`config.mk`:
```
export PLATFORM = ihp-sg13g2
export DESIGN_NAME = wave_capture_ctrl
export DESIGN_NICKNAME = d
export VERILOG_FILES = /design/src/rtl/wave_capture_ctrl.sv
export SDC_FILE = /design/constraint.sdc
export NUM_CORES = 2
export LEC_CHECK = 0
export ABC_CLOCK_PERIOD_IN_PS = 2700
export BUFFER_PORTS_ARGS = -buffer_cell sg13g2_buf_2
export CAP_MARGIN = 20
export CORE_UTILIZATION = 40
export CTS_BUF_LIST = sg13g2_buf_4 sg13g2_buf_8 sg13g2_buf_16
export CTS_CLUSTER_SIZE = 7
export DETAILED_ROUTE_END_ITERATION = 6
export PLACE_DENSITY = 0.68
export SYNTH_ARGS = -nofsm -noshare
export SYNTH_HDL_FRONTEND = slang
export SYNTH_SLANG_ARGS = --single-unit
```
`constraint.sdc`:
```
create_clock -name clk -period 2.7 [get_ports clk]
set_input_delay 0 -clock clk [delete_from_list [all_inputs] [get_ports clk]]
set_output_delay 0 -clock clk [all_outputs]
set_load 0.03 [all_outputs]
```
`src/rtl/wave_capture_ctrl.sv`:
```
// ============================================================================
// Module   : wave_capture_ctrl
// Brief    : Triggered, decimated, double-buffered waveform capture sequencer.
//            Optional WAVE_CAP_AUTO_EN adds a forced capture after AUTO_TIMEOUT.
// Revision : 1.0 - initial release
// ============================================================================
`default_nettype none

module wave_capture_ctrl #(
    parameter int COLS       = 96,
    parameter int DW         = 12,
    parameter int DEF_DECIM  = 0,
    parameter int HOLD_TICKS = 2000
`ifdef WAVE_CAP_AUTO_EN
    ,
    parameter int AUTO_TIMEOUT = 4096
`endif
) (
    input  logic          clk,
    input  logic          rst,
    input  logic          sample_tick,
    input  logic [DW-1:0] mic_in,
    input  logic          pause_switch,
    input  logic          sp_up,
    input  logic          sp_down,
    input  logic [DW-1:0] trig_level,
    input  logic [6:0]    rd_x,
    output logic [DW-1:0] rd_data,
    output logic          frame_valid,
    output logic          frame_done,
    output logic [2:0]    decim_sel,
    output logic [1:0]    state
);

    localparam int HW = $clog2(HOLD_TICKS + 1);

    typedef enum logic [1:0] {
        S_IDLE = 2'd0,
        S_WAIT = 2'd1,
        S_CAP  = 2'd2,
        S_HOLD = 2'd3
    } state_t;

    state_t        r_state;
    logic          r_front;
    logic          r_fvalid;
    logic          r_fdone;
    logic [2:0]    r_decim;
    logic [6:0]    r_dcnt;
    logic [6:0]    r_widx;
    logic [HW-1:0] r_hold;
    logic [DW-1:0] r_prev;
    logic          r_pvalid;
    logic [DW-1:0] r_rd;

    logic [DW-1:0] r_mem0 [0:COLS-1];
    logic [DW-1:0] r_mem1 [0:COLS-1];

    logic          w_up;
    logic          w_dn;
    logic          w_dchg;
    logic          w_run;
    logic [6:0]    w_dmax;
    logic          w_dstb;
    logic          w_trig;
    logic          w_force;
    logic          w_start;
    logic          w_last;
    logic          w_wr_en;
    logic [6:0]    w_wr_addr;
    logic          w_rd_ok;
    logic [6:0]    w_rd_addr;

    // Speed changes saturate; simultaneous up+down is treated as no request.
    assign w_up   = sp_up && !sp_down && (r_decim != 3'd0);
    assign w_dn   = sp_down && !sp_up && (r_decim != 3'd7);
    assign w_dchg = w_up || w_dn;
    assign w_run  = sample_tick && !pause_switch;
    assign w_dmax = 7'((8'd1 << r_decim) - 8'd1);
    assign w_dstb = w_run && !w_dchg && (r_dcnt == w_dmax);

    assign w_trig = r_pvalid && (r_prev < trig_level) && (mic_in >= trig_level);

`ifdef WAVE_CAP_AUTO_EN
    localparam int TW = $clog2(AUTO_TIMEOUT + 1);
    logic [TW-1:0] r_tcnt;
    assign w_force = (r_tcnt == TW'(AUTO_TIMEOUT - 1));
`else
    assign w_force = 1'b0;
`endif

    assign w_start   = (r_state == S_WAIT) && w_dstb && (w_trig || w_force);
    assign w_last    = (r_widx == 7'(COLS - 1));
    assign w_wr_en   = w_start || ((r_state == S_CAP) && w_dstb);
    assign w_wr_addr = (r_state == S_CAP) ? r_widx : 7'd0;
    assign w_rd_ok   = r_fvalid && (rd_x < 7'(COLS));
    assign w_rd_addr = (rd_x < 7'(COLS)) ? rd_x : 7'd0;

    always_ff @(posedge clk) begin
        if (rst) begin
            r_decim <= 3'(DEF_DECIM);
            r_dcnt  <= 7'd0;
        end else begin
            if (w_up) begin
                r_decim <= r_decim - 3'd1;
            end else if (w_dn) begin
                r_decim <= r_decim + 3'd1;
            end
            if (w_dchg) begin
                r_dcnt <= 7'd0;
            end else if (w_run) begin
                r_dcnt <= (r_dcnt == w_dmax) ? 7'd0 : r_dcnt + 7'd1;
            end
        end
    end

    always_ff @(posedge clk) begin
        if (rst) begin
            r_state  <= S_IDLE;
            r_front  <= 1'b0;
            r_fvalid <= 1'b0;
            r_fdone  <= 1'b0;
            r_widx   <= 7'd0;
            r_hold   <= '0;
            r_prev   <= '0;
            r_pvalid <= 1'b0;
`ifdef WAVE_CAP_AUTO_EN
            r_tcnt   <= '0;
`endif
        end else begin
            r_fdone <= 1'b0;
            if (!pause_switch) begin
                case (r_state)
                    S_IDLE: begin
                        r_state  <= S_WAIT;
                        r_pvalid <= 1'b0;
`ifdef WAVE_CAP_AUTO_EN
                        r_tcnt   <= '0;
`endif
                    end
                    S_WAIT: begin
                        if (w_dstb) begin
                            r_prev   <= mic_in;
                            r_pvalid <= 1'b1;
`ifdef WAVE_CAP_AUTO_EN
                            r_tcnt   <= r_tcnt + 1'b1;
`endif
                            if (w_start) begin
                                r_widx  <= 7'd1;
                                r_state <= S_CAP;
                            end
                        end
                    end
                    S_CAP: begin
                        if (w_dstb) begin
                            if (w_last) begin
                                r_front  <= ~r_front;
                                r_fdone  <= 1'b1;
                                r_fvalid <= 1'b1;
                                r_hold   <= '0;
                                r_state  <= S_HOLD;
                            end else begin
                                r_widx <= r_widx + 7'd1;
                            end
                        end
                    end
                    S_HOLD: begin
                        if (w_run) begin
                            if (r_hold == HW'(HOLD_TICKS - 1)) begin
                                r_state  <= S_WAIT;
                                r_pvalid <= 1'b0;
`ifdef WAVE_CAP_AUTO_EN
                                r_tcnt   <= '0;
`endif
                            end else begin
                                r_hold <= r_hold + 1'b1;
                            end
                        end
                    end
                    default: r_state <= S_IDLE;
                endcase
            end
        end
    end

    // Writes always land in the bank that is not currently being displayed.
    always_ff @(posedge clk) begin
        if (w_wr_en) begin
            if (r_front) begin
                r_mem0[w_wr_addr] <= mic_in;
            end else begin
                r_mem1[w_wr_addr] <= mic_in;
            end
        end
    end

    always_ff @(posedge clk) begin
        if (rst) begin
            r_rd <= '0;
        end else if (w_rd_ok) begin
            r_rd <= r_front ? r_mem1[w_rd_addr] : r_mem0[w_rd_addr];
        end else begin
            r_rd <= '0;
        end
    end

    assign rd_data     = r_rd;
    assign frame_valid = r_fvalid;
    assign frame_done  = r_fdone;
    assign decim_sel   = r_decim;
    assign state       = r_state;

endmodule

`default_nettype wire
```
; ---- Word level (Yosys, flattened, before mapping)
; Memory sizes are Yosys's and may differ from the RTL's.
; Index checks and enable logic that the tools add are counted.
[classes]
n_addsub = 6
n_lt_le_gt_ge = 3
n_eq_ne = 15
shift = 1
muxes = 34
bitwise_logic = 5
n_reduce_logical = 34
[ops]
columns = cell, count
row1 = $mux W7, 7
row2 = $mux W11, 4
row3 = $pmux W11 S2, 1
row4 = $ne A2 B2 Y1 const B, 8
row5 = $add A7 B1 Y7 const B, 2
row6 = $pmux W7 S2, 1
row7 = $logic_and A1 B1 Y1, 13
row8 = $ge A12 B12 Y1, 1
row9 = $lt A12 B12 Y1, 1
row10 = $mux W12, 1
row11 = $mux W2, 6
row12 = $reduce_and A6 Y1, 2
row13 = $add A11 B1 Y11 const B, 1
row14 = $eq A11 B11 Y1 const B, 1
row15 = $mux W1, 10
row16 = $pmux W2 S4, 1
row17 = $eq A7 B7 Y1, 1
row18 = $eq A7 B7 Y1 const B, 1
row19 = $lt A7 B7 Y1 const B, 1
row20 = $reduce_and A7 Y1, 1
row21 = $shl A1 B3 Y7 const A, 1
row22 = $sub A7 B1 Y7 const B, 1
row23 = $mux W3, 2
row24 = $reduce_bool A2 Y1, 3
row25 = 16 further kinds, 27
[totals]
register_bits = 58
ramBits = 2304
inputBits = 37
out_inout_bits = 19
word_cells = 111
mem_count = 2
[memory_table]
columns = name, depth, width, rd, rd_clocked_by_memory_dff, write_ports, line_no
row1 = r_mem0, 96, 12, 1, 0, 1, 56  ; logic [DW-1:0] r_mem0 [0:COLS-1];
row2 = r_mem1, 96, 12, 1, 0, 1, 57  ; logic [DW-1:0] r_mem1 [0:COLS-1];

; ---- Logic depth before layout (Yosys ltp)
[depth]
depth_word = 12
ltp_mapped = 15
depth_no_buf = 8

; ---- Worst setup path after synthesis
; OpenSTA, ideal clock, no wires.
[synth_path]
kind = reg2reg
startpoint = register r_decim[1] (netlist: decim_sel[1])
endpoint = memory r_mem1[74][10]
setup_ns = 0.122
t_arrival_ns = 1.950
required_time_ns = 2.578
setup_slack_ns = 0.627
path_stages_with_launch = 15
n_path_buf = 6
period_less_slack_ns = 2.073
cell_sequence = dfrbpq_1 > buf_16 > a21o_1 > a21o_1 > nand4_1 > or3_1 > buf_8 > nor4_2 > buf_8 > nand4_1 > buf_4 > buf_16 > nor2_2 > buf_8 > mux2_1
[synth_via]
elab_chain_len = 11
word_cells_on_any_way = 17
classes_between = add/sub: 1 / eq/ne: 2 / shift: 1 / mux: 2 / reduce/logical: 11
[synth_rtl]
columns = item, line_no
row1 = start: declaration, 48  ; logic [2:0] r_decim;
row2 = start signal: assignment, 101  ; r_decim <= 3'(DEF_DECIM);
row3 = start signal: assignment, 105  ; r_decim <= r_decim - 3'd1;
row4 = start signal: assignment, 107  ; r_decim <= r_decim + 3'd1;
row5 = "parallel branches: the longest is 5 deep, another holds $sub A7 B1 Y7", n/a
row6 = $logic_and A1 B1 Y1 (*), 80  ; assign w_dstb = w_run && !w_dchg && (r_dcnt == w_dmax);
row7 = $logic_and A1 B1 Y1 (2 in a row), 92  ; assign w_start = (r_state == S_WAIT) && w_dstb && (w_trig || w_force);
row8 = $logic_or A1 B1 Y1 (*), 94  ; assign w_wr_en = w_start || ((r_state == S_CAP) && w_dstb);
row9 = $mux W1 (*), 188  ; if (w_wr_en) begin
row10 = $mux W1 (implied by the code) (*), 192  ; r_mem1[w_wr_addr] <= mic_in;
row11 = end: declaration, 57
; Mark *: on every way between the ends.

; ---- Worst setup path in the final report
[layout_path]
startpoint = input rd_x[5]
endpoint = register r_rd[8] (netlist: rd_data[8])
[layout_via]
elab_chain_len = 4
word_cells_on_any_way = 8
classes_between = order compare: 1 / mux: 2 / bitwise: 1 / reduce/logical: 2 / memory: 2
[layout_rtl]
columns = item, line_no
row1 = start: declaration, 27  ; input logic [6:0] rd_x,
row2 = $lt A7 B7 Y1, "96, 97"
row3 = $mux W7 or $logic_and A1 B1 Y1 (tied branches), "97, 96"
row4 = $mem_v2 Z96 W12 (tied with other cells), n/a
row5 = $mux W12 or $reduce_or A2 Y1 (tied branches), n/a
row6 = end signal: assignment, 201  ; r_rd <= r_front ? r_mem1[w_rd_addr] : r_mem0[w_rd_addr];
row7 = end: declaration, 54  ; logic [DW-1:0] r_rd;
; Several ways; a longest one is shown, not always the timed one.
; A chain may end at the register's enable or synchronous reset.

==> results.md <==
* Crit-path max FO at 7
* Yosys cell types at 37
* Global-route usage over all layers at about a tenth
* Complex-gate fraction of the synthesized area at 6.00%
* Crit-path most repeated cell: buf_1
* Metal4 wire length at roughly 22000 µm
* Layout Skew at approximately 0.019 ns
* 1st-pass router iterations at 6
* Fmax at approximately 370 MHz
* Comb power frac at under 10%
* Die height at between 700 and 800 µm
* Pwr per Cell Area at between 300 and 400 mW/mm²
* DRC at 0
* Largest net degree at the start of global routing at 9
* # setup viols final at 0
* Setup_tns at 0 ns
* Area Overhead vs Synth at 19.8%
* Status: completed
* Slew Viols, Final at 0
* Routed wire length at about 490000 µm
* Drt initial violations at 4942
* Worst-path clk slew at ~0.020 ns
* Critical-path cell list: buf_2, nand2_1, buf_1, buf_1, buf_1, nand3_1, nor2_1, nor4_1, nor4_1, a21o_1, o21ai_1
* VDD IR max at 11.3 mV
* Max Cap Violations at 0
* Commonest cells in the netlist: mux2_1 (2679), dfrbpq_1 (2362), buf_1 (524), o21ai_1 (518), a21oi_1 (305)
* Startpoint types: input port
* Vias at between 70000 and 80000
* Grt ovf at 0
* Synth warn at 1
* Flop pwr share at between 50% and 60%
* Register area share after synthesis at between 50% and 60%
* Metal2 Wirelength at about 240000 µm
* Fin. Hold Viols at 0
* DR WL Metal3 at between 200000 and 250000 µm
* Fin cells at approximately 12000
* Via-to-Cell Ratio at 6.37
* Post-Route Utilization at around half
* Clock Power Share at a little over two fifths
* Antenna-violating nets left at 0
* # clock sinks at roughly 2400
* Port Buffer Count at 55
* Critical R2R Launch: decim_sel[2]
* IO Pins at between 50 and 60
* Endpoint, Worst Hold: r_prev[6]
* Share of cells above drive strength 1 at 8.43%
* GPL Wtd Cong at between 0.5 and 0.6
* Initial antenna violation count at 4
* TritonCTS clock tree: built
* Yosys top cell area share at ~56%
* Overall power at roughly 87 mW
* RSZ-0062 raised after global routing: yes
* Count leader, synth: mux2_1
* Die X at ~760 µm
* Mux contribution to synthesized area at 26.9%
* Cell taking the most area after synthesis: dfrbpq_1
* R2r setup slk at 0.13 ns
* Post-synthesis cell area at 0.208 mm²
* Placed Instances at ~12000
* Initial core utilization at between 40% and 50%
* Yosys reg bits at about 2400
* Hold depth at 4
* R2R Path End: r_mem0[94][2]
* WL/cell at 40.0 µm
* Slew Limit Headroom at between 60 and 70%
* Req. time, crit path at approximately 3.0 ns
* Kind of end point of the critical path: register
* Final period util at 99.1%
* Internal at ~73 mW
* # rows at 190
* Hold Crit Class: in2reg
* Nets at around 12000
* Number of global-route vias before repair at about 82000
* Net switching power at ~14 mW
* DPL Wire Length at between 300000 and 400000 µm
* Tap cell count at 0
* Largest family of logic cells by synthesized area: multiplexers
* Max incr delay on CP at slightly below 0.8 ns
* Slew of the pin with the lowest slew margin at around 0.84 ns
* Kind of critical path: in2reg
* CTS H-tree lvls at 6
* Simple-gate portion of the synthesized area at under 10%
* Clock Latency Late Sink at between 0.4 and 0.5 ns
* Main area contributors after synthesis: dfrbpq_1 (56%), mux2_1 (23%), mux4_1 (3.5%)
* Fin crit period at ~2.7 ns
* Die area at 0.572 mm²
* Synth Area per Inst at between 20 and 25 µm²
* Leak Pwr at about 19000 nW
* Total CTS buffers at just over 400
* Hold_sp: mic_in[6]
* First-pass GRT wire length at roughly 700000 µm
* Core ar. at slightly above 0.5 mm²
* Worst EP arrival at 2.98 ns
* Worst path slowest cell: nand3_1
* Net Sw Frac at between 15 and 20%
* Synth Flop Type: dfrbpq_1
* Maximum root-to-sink buffer count at 4
* Max-fanout violation count at 0
* CTS Root Cell: buf_16
* XOR/XNOR Fraction of Synth Area at less than 1%
* Cells after synthesis at 8956
* Reg2Reg Depth at 13
## worst max-delay path by stage
stage | startpoint | to | slack (ns) | depth (start not counted)
after floorplan | decim_sel[1] | r_mem1[74][10] | 0.63 | 14
after global placement | rd_x[5] | rd_data[10] | -0.65 | 10
after detailed placement | rd_x[5] | rd_data[10] | -0.58 | 10
after CTS | decim_sel[2] | r_mem1[59][0] | 0.03 | 12
after global routing | decim_sel[2] | r_mem1[76][7] | -0.002 | 14
final | rd_x[5] | rd_data[8] | 0.03 | 11
## what timing repair did
item	in CTS	in global routing
setup buffers	0	84
setup endpoints to repair	1	557
gates cloned	0	0
hold buffers	28	0
gates resized for setup	1	39
pin swaps	0	18
endpoints found under the hold margin	222	0
## area by class of cell
cell class	instances	area [µm²]
fillers	27776	268000
flip-flops and latches	2362	116000
multi-input cells	5464	81100
clock buffers	457	20700
tie cells	2362	17100
repair buffers	1594	14000
inverters	102	557
clock inverters	2	14.5
diodes	1	5.44
## power groups by stage
| stage | Sequential, mW | Combinational [mW] | Clock (mW) |
|---|---|---|---|
| 6_report | 47.4 | 3.51 | 36.2 |
| 5_1_grt | 47.4 | 3.78 | 37.4 |
| 4_1_cts | 47.4 | 3.40 | 36.1 |
| 3_5_place_dp | 47.8 | 3.37 | 0 |
| 3_3_place_gp | 47.8 | 3.34 | 0 |
| 2_1_floorplan | 47.8 | 2.11 | 0 |
## logic make-up (layout without fill, tap and decap cells)
family | count (synthesis) | after routing
AND/OR/NAND/NOR | 1373 | 1373
flip-flops | 2362 | 2362
other | 1 | 2363
XOR/XNOR | 12 | 12
multiplexers | 2871 | 2871
AO/OA/AOI/OAI | 1208 | 1208
buffers and inverters | 1129 | 2155
## cells in the final DEF (no fill, tap or decap), types with 59 or more instances in the layout
cell type and count:
buf_2 282, buf_1 1133, nand3b_1 59, tiehi 2362
a221oi_1 209, inv_1 101, nand2_1 216, nor3_1 126
nor2_1 247, a21oi_1 305, mux4_1 192, mux2_1 2679
dfrbpq_1 2362, nand3_1 121, nand2b_1 164, buf_16 457
a22oi_1 135, nand2_2 98, buf_4 84, o21ai_1 518
buf_8 67
## worst max-delay path: cells and delay by family
family          cells  cell delay (ns)
compound gates      2             0.42
buf+inv             4             0.85
simple gates        5             1.70
## metrics by stage
| stage | area [µm²] | hold WS (ns) | setup WS, ns |
|---|---|---|---|
| final | 249000 | 0.217 | 0.0255 |
| after detailed placement | 227000 | 0.217 | -0.580 |
| after global placement | 227000 | 0.203 | -0.646 |
| after CTS | 248000 | 0.00496 | 0.0299 |
| after global routing | 249000 | 0.0117 | -0.00201 |
| after floorplan | 225000 | 0.209 | 0.627 |
## layer usage
| metal | global-route usage [%] | up-vias | part of all wire (%) |
|---|---|---|---|
| Metal5 | 0.00584 | - | 0.096 |
| Metal2 | 24.5 | 37663 | 49 |
| Metal4 | 0.691 | 48 | 4.4 |
| Metal3 | 17.9 | 2288 | 46 |
| Metal1 | - | 38638 | - |
## registers in the layout, summed over array words and instances (netlist names)
| register | cells |
|---|---|
| r_mem1 | 1152 |
| state | 2 |
| r_dcnt | 7 |
| frame_done | 1 |
| r_hold | 11 |
| r_prev | 12 |
| rd_data | 12 |
| frame_valid | 1 |
| r_pvalid | 1 |
| r_widx | 7 |
| decim_sel | 3 |
| r_mem0 | 1152 |
| r_front | 1 |
(Power assumes the default switching activity.)
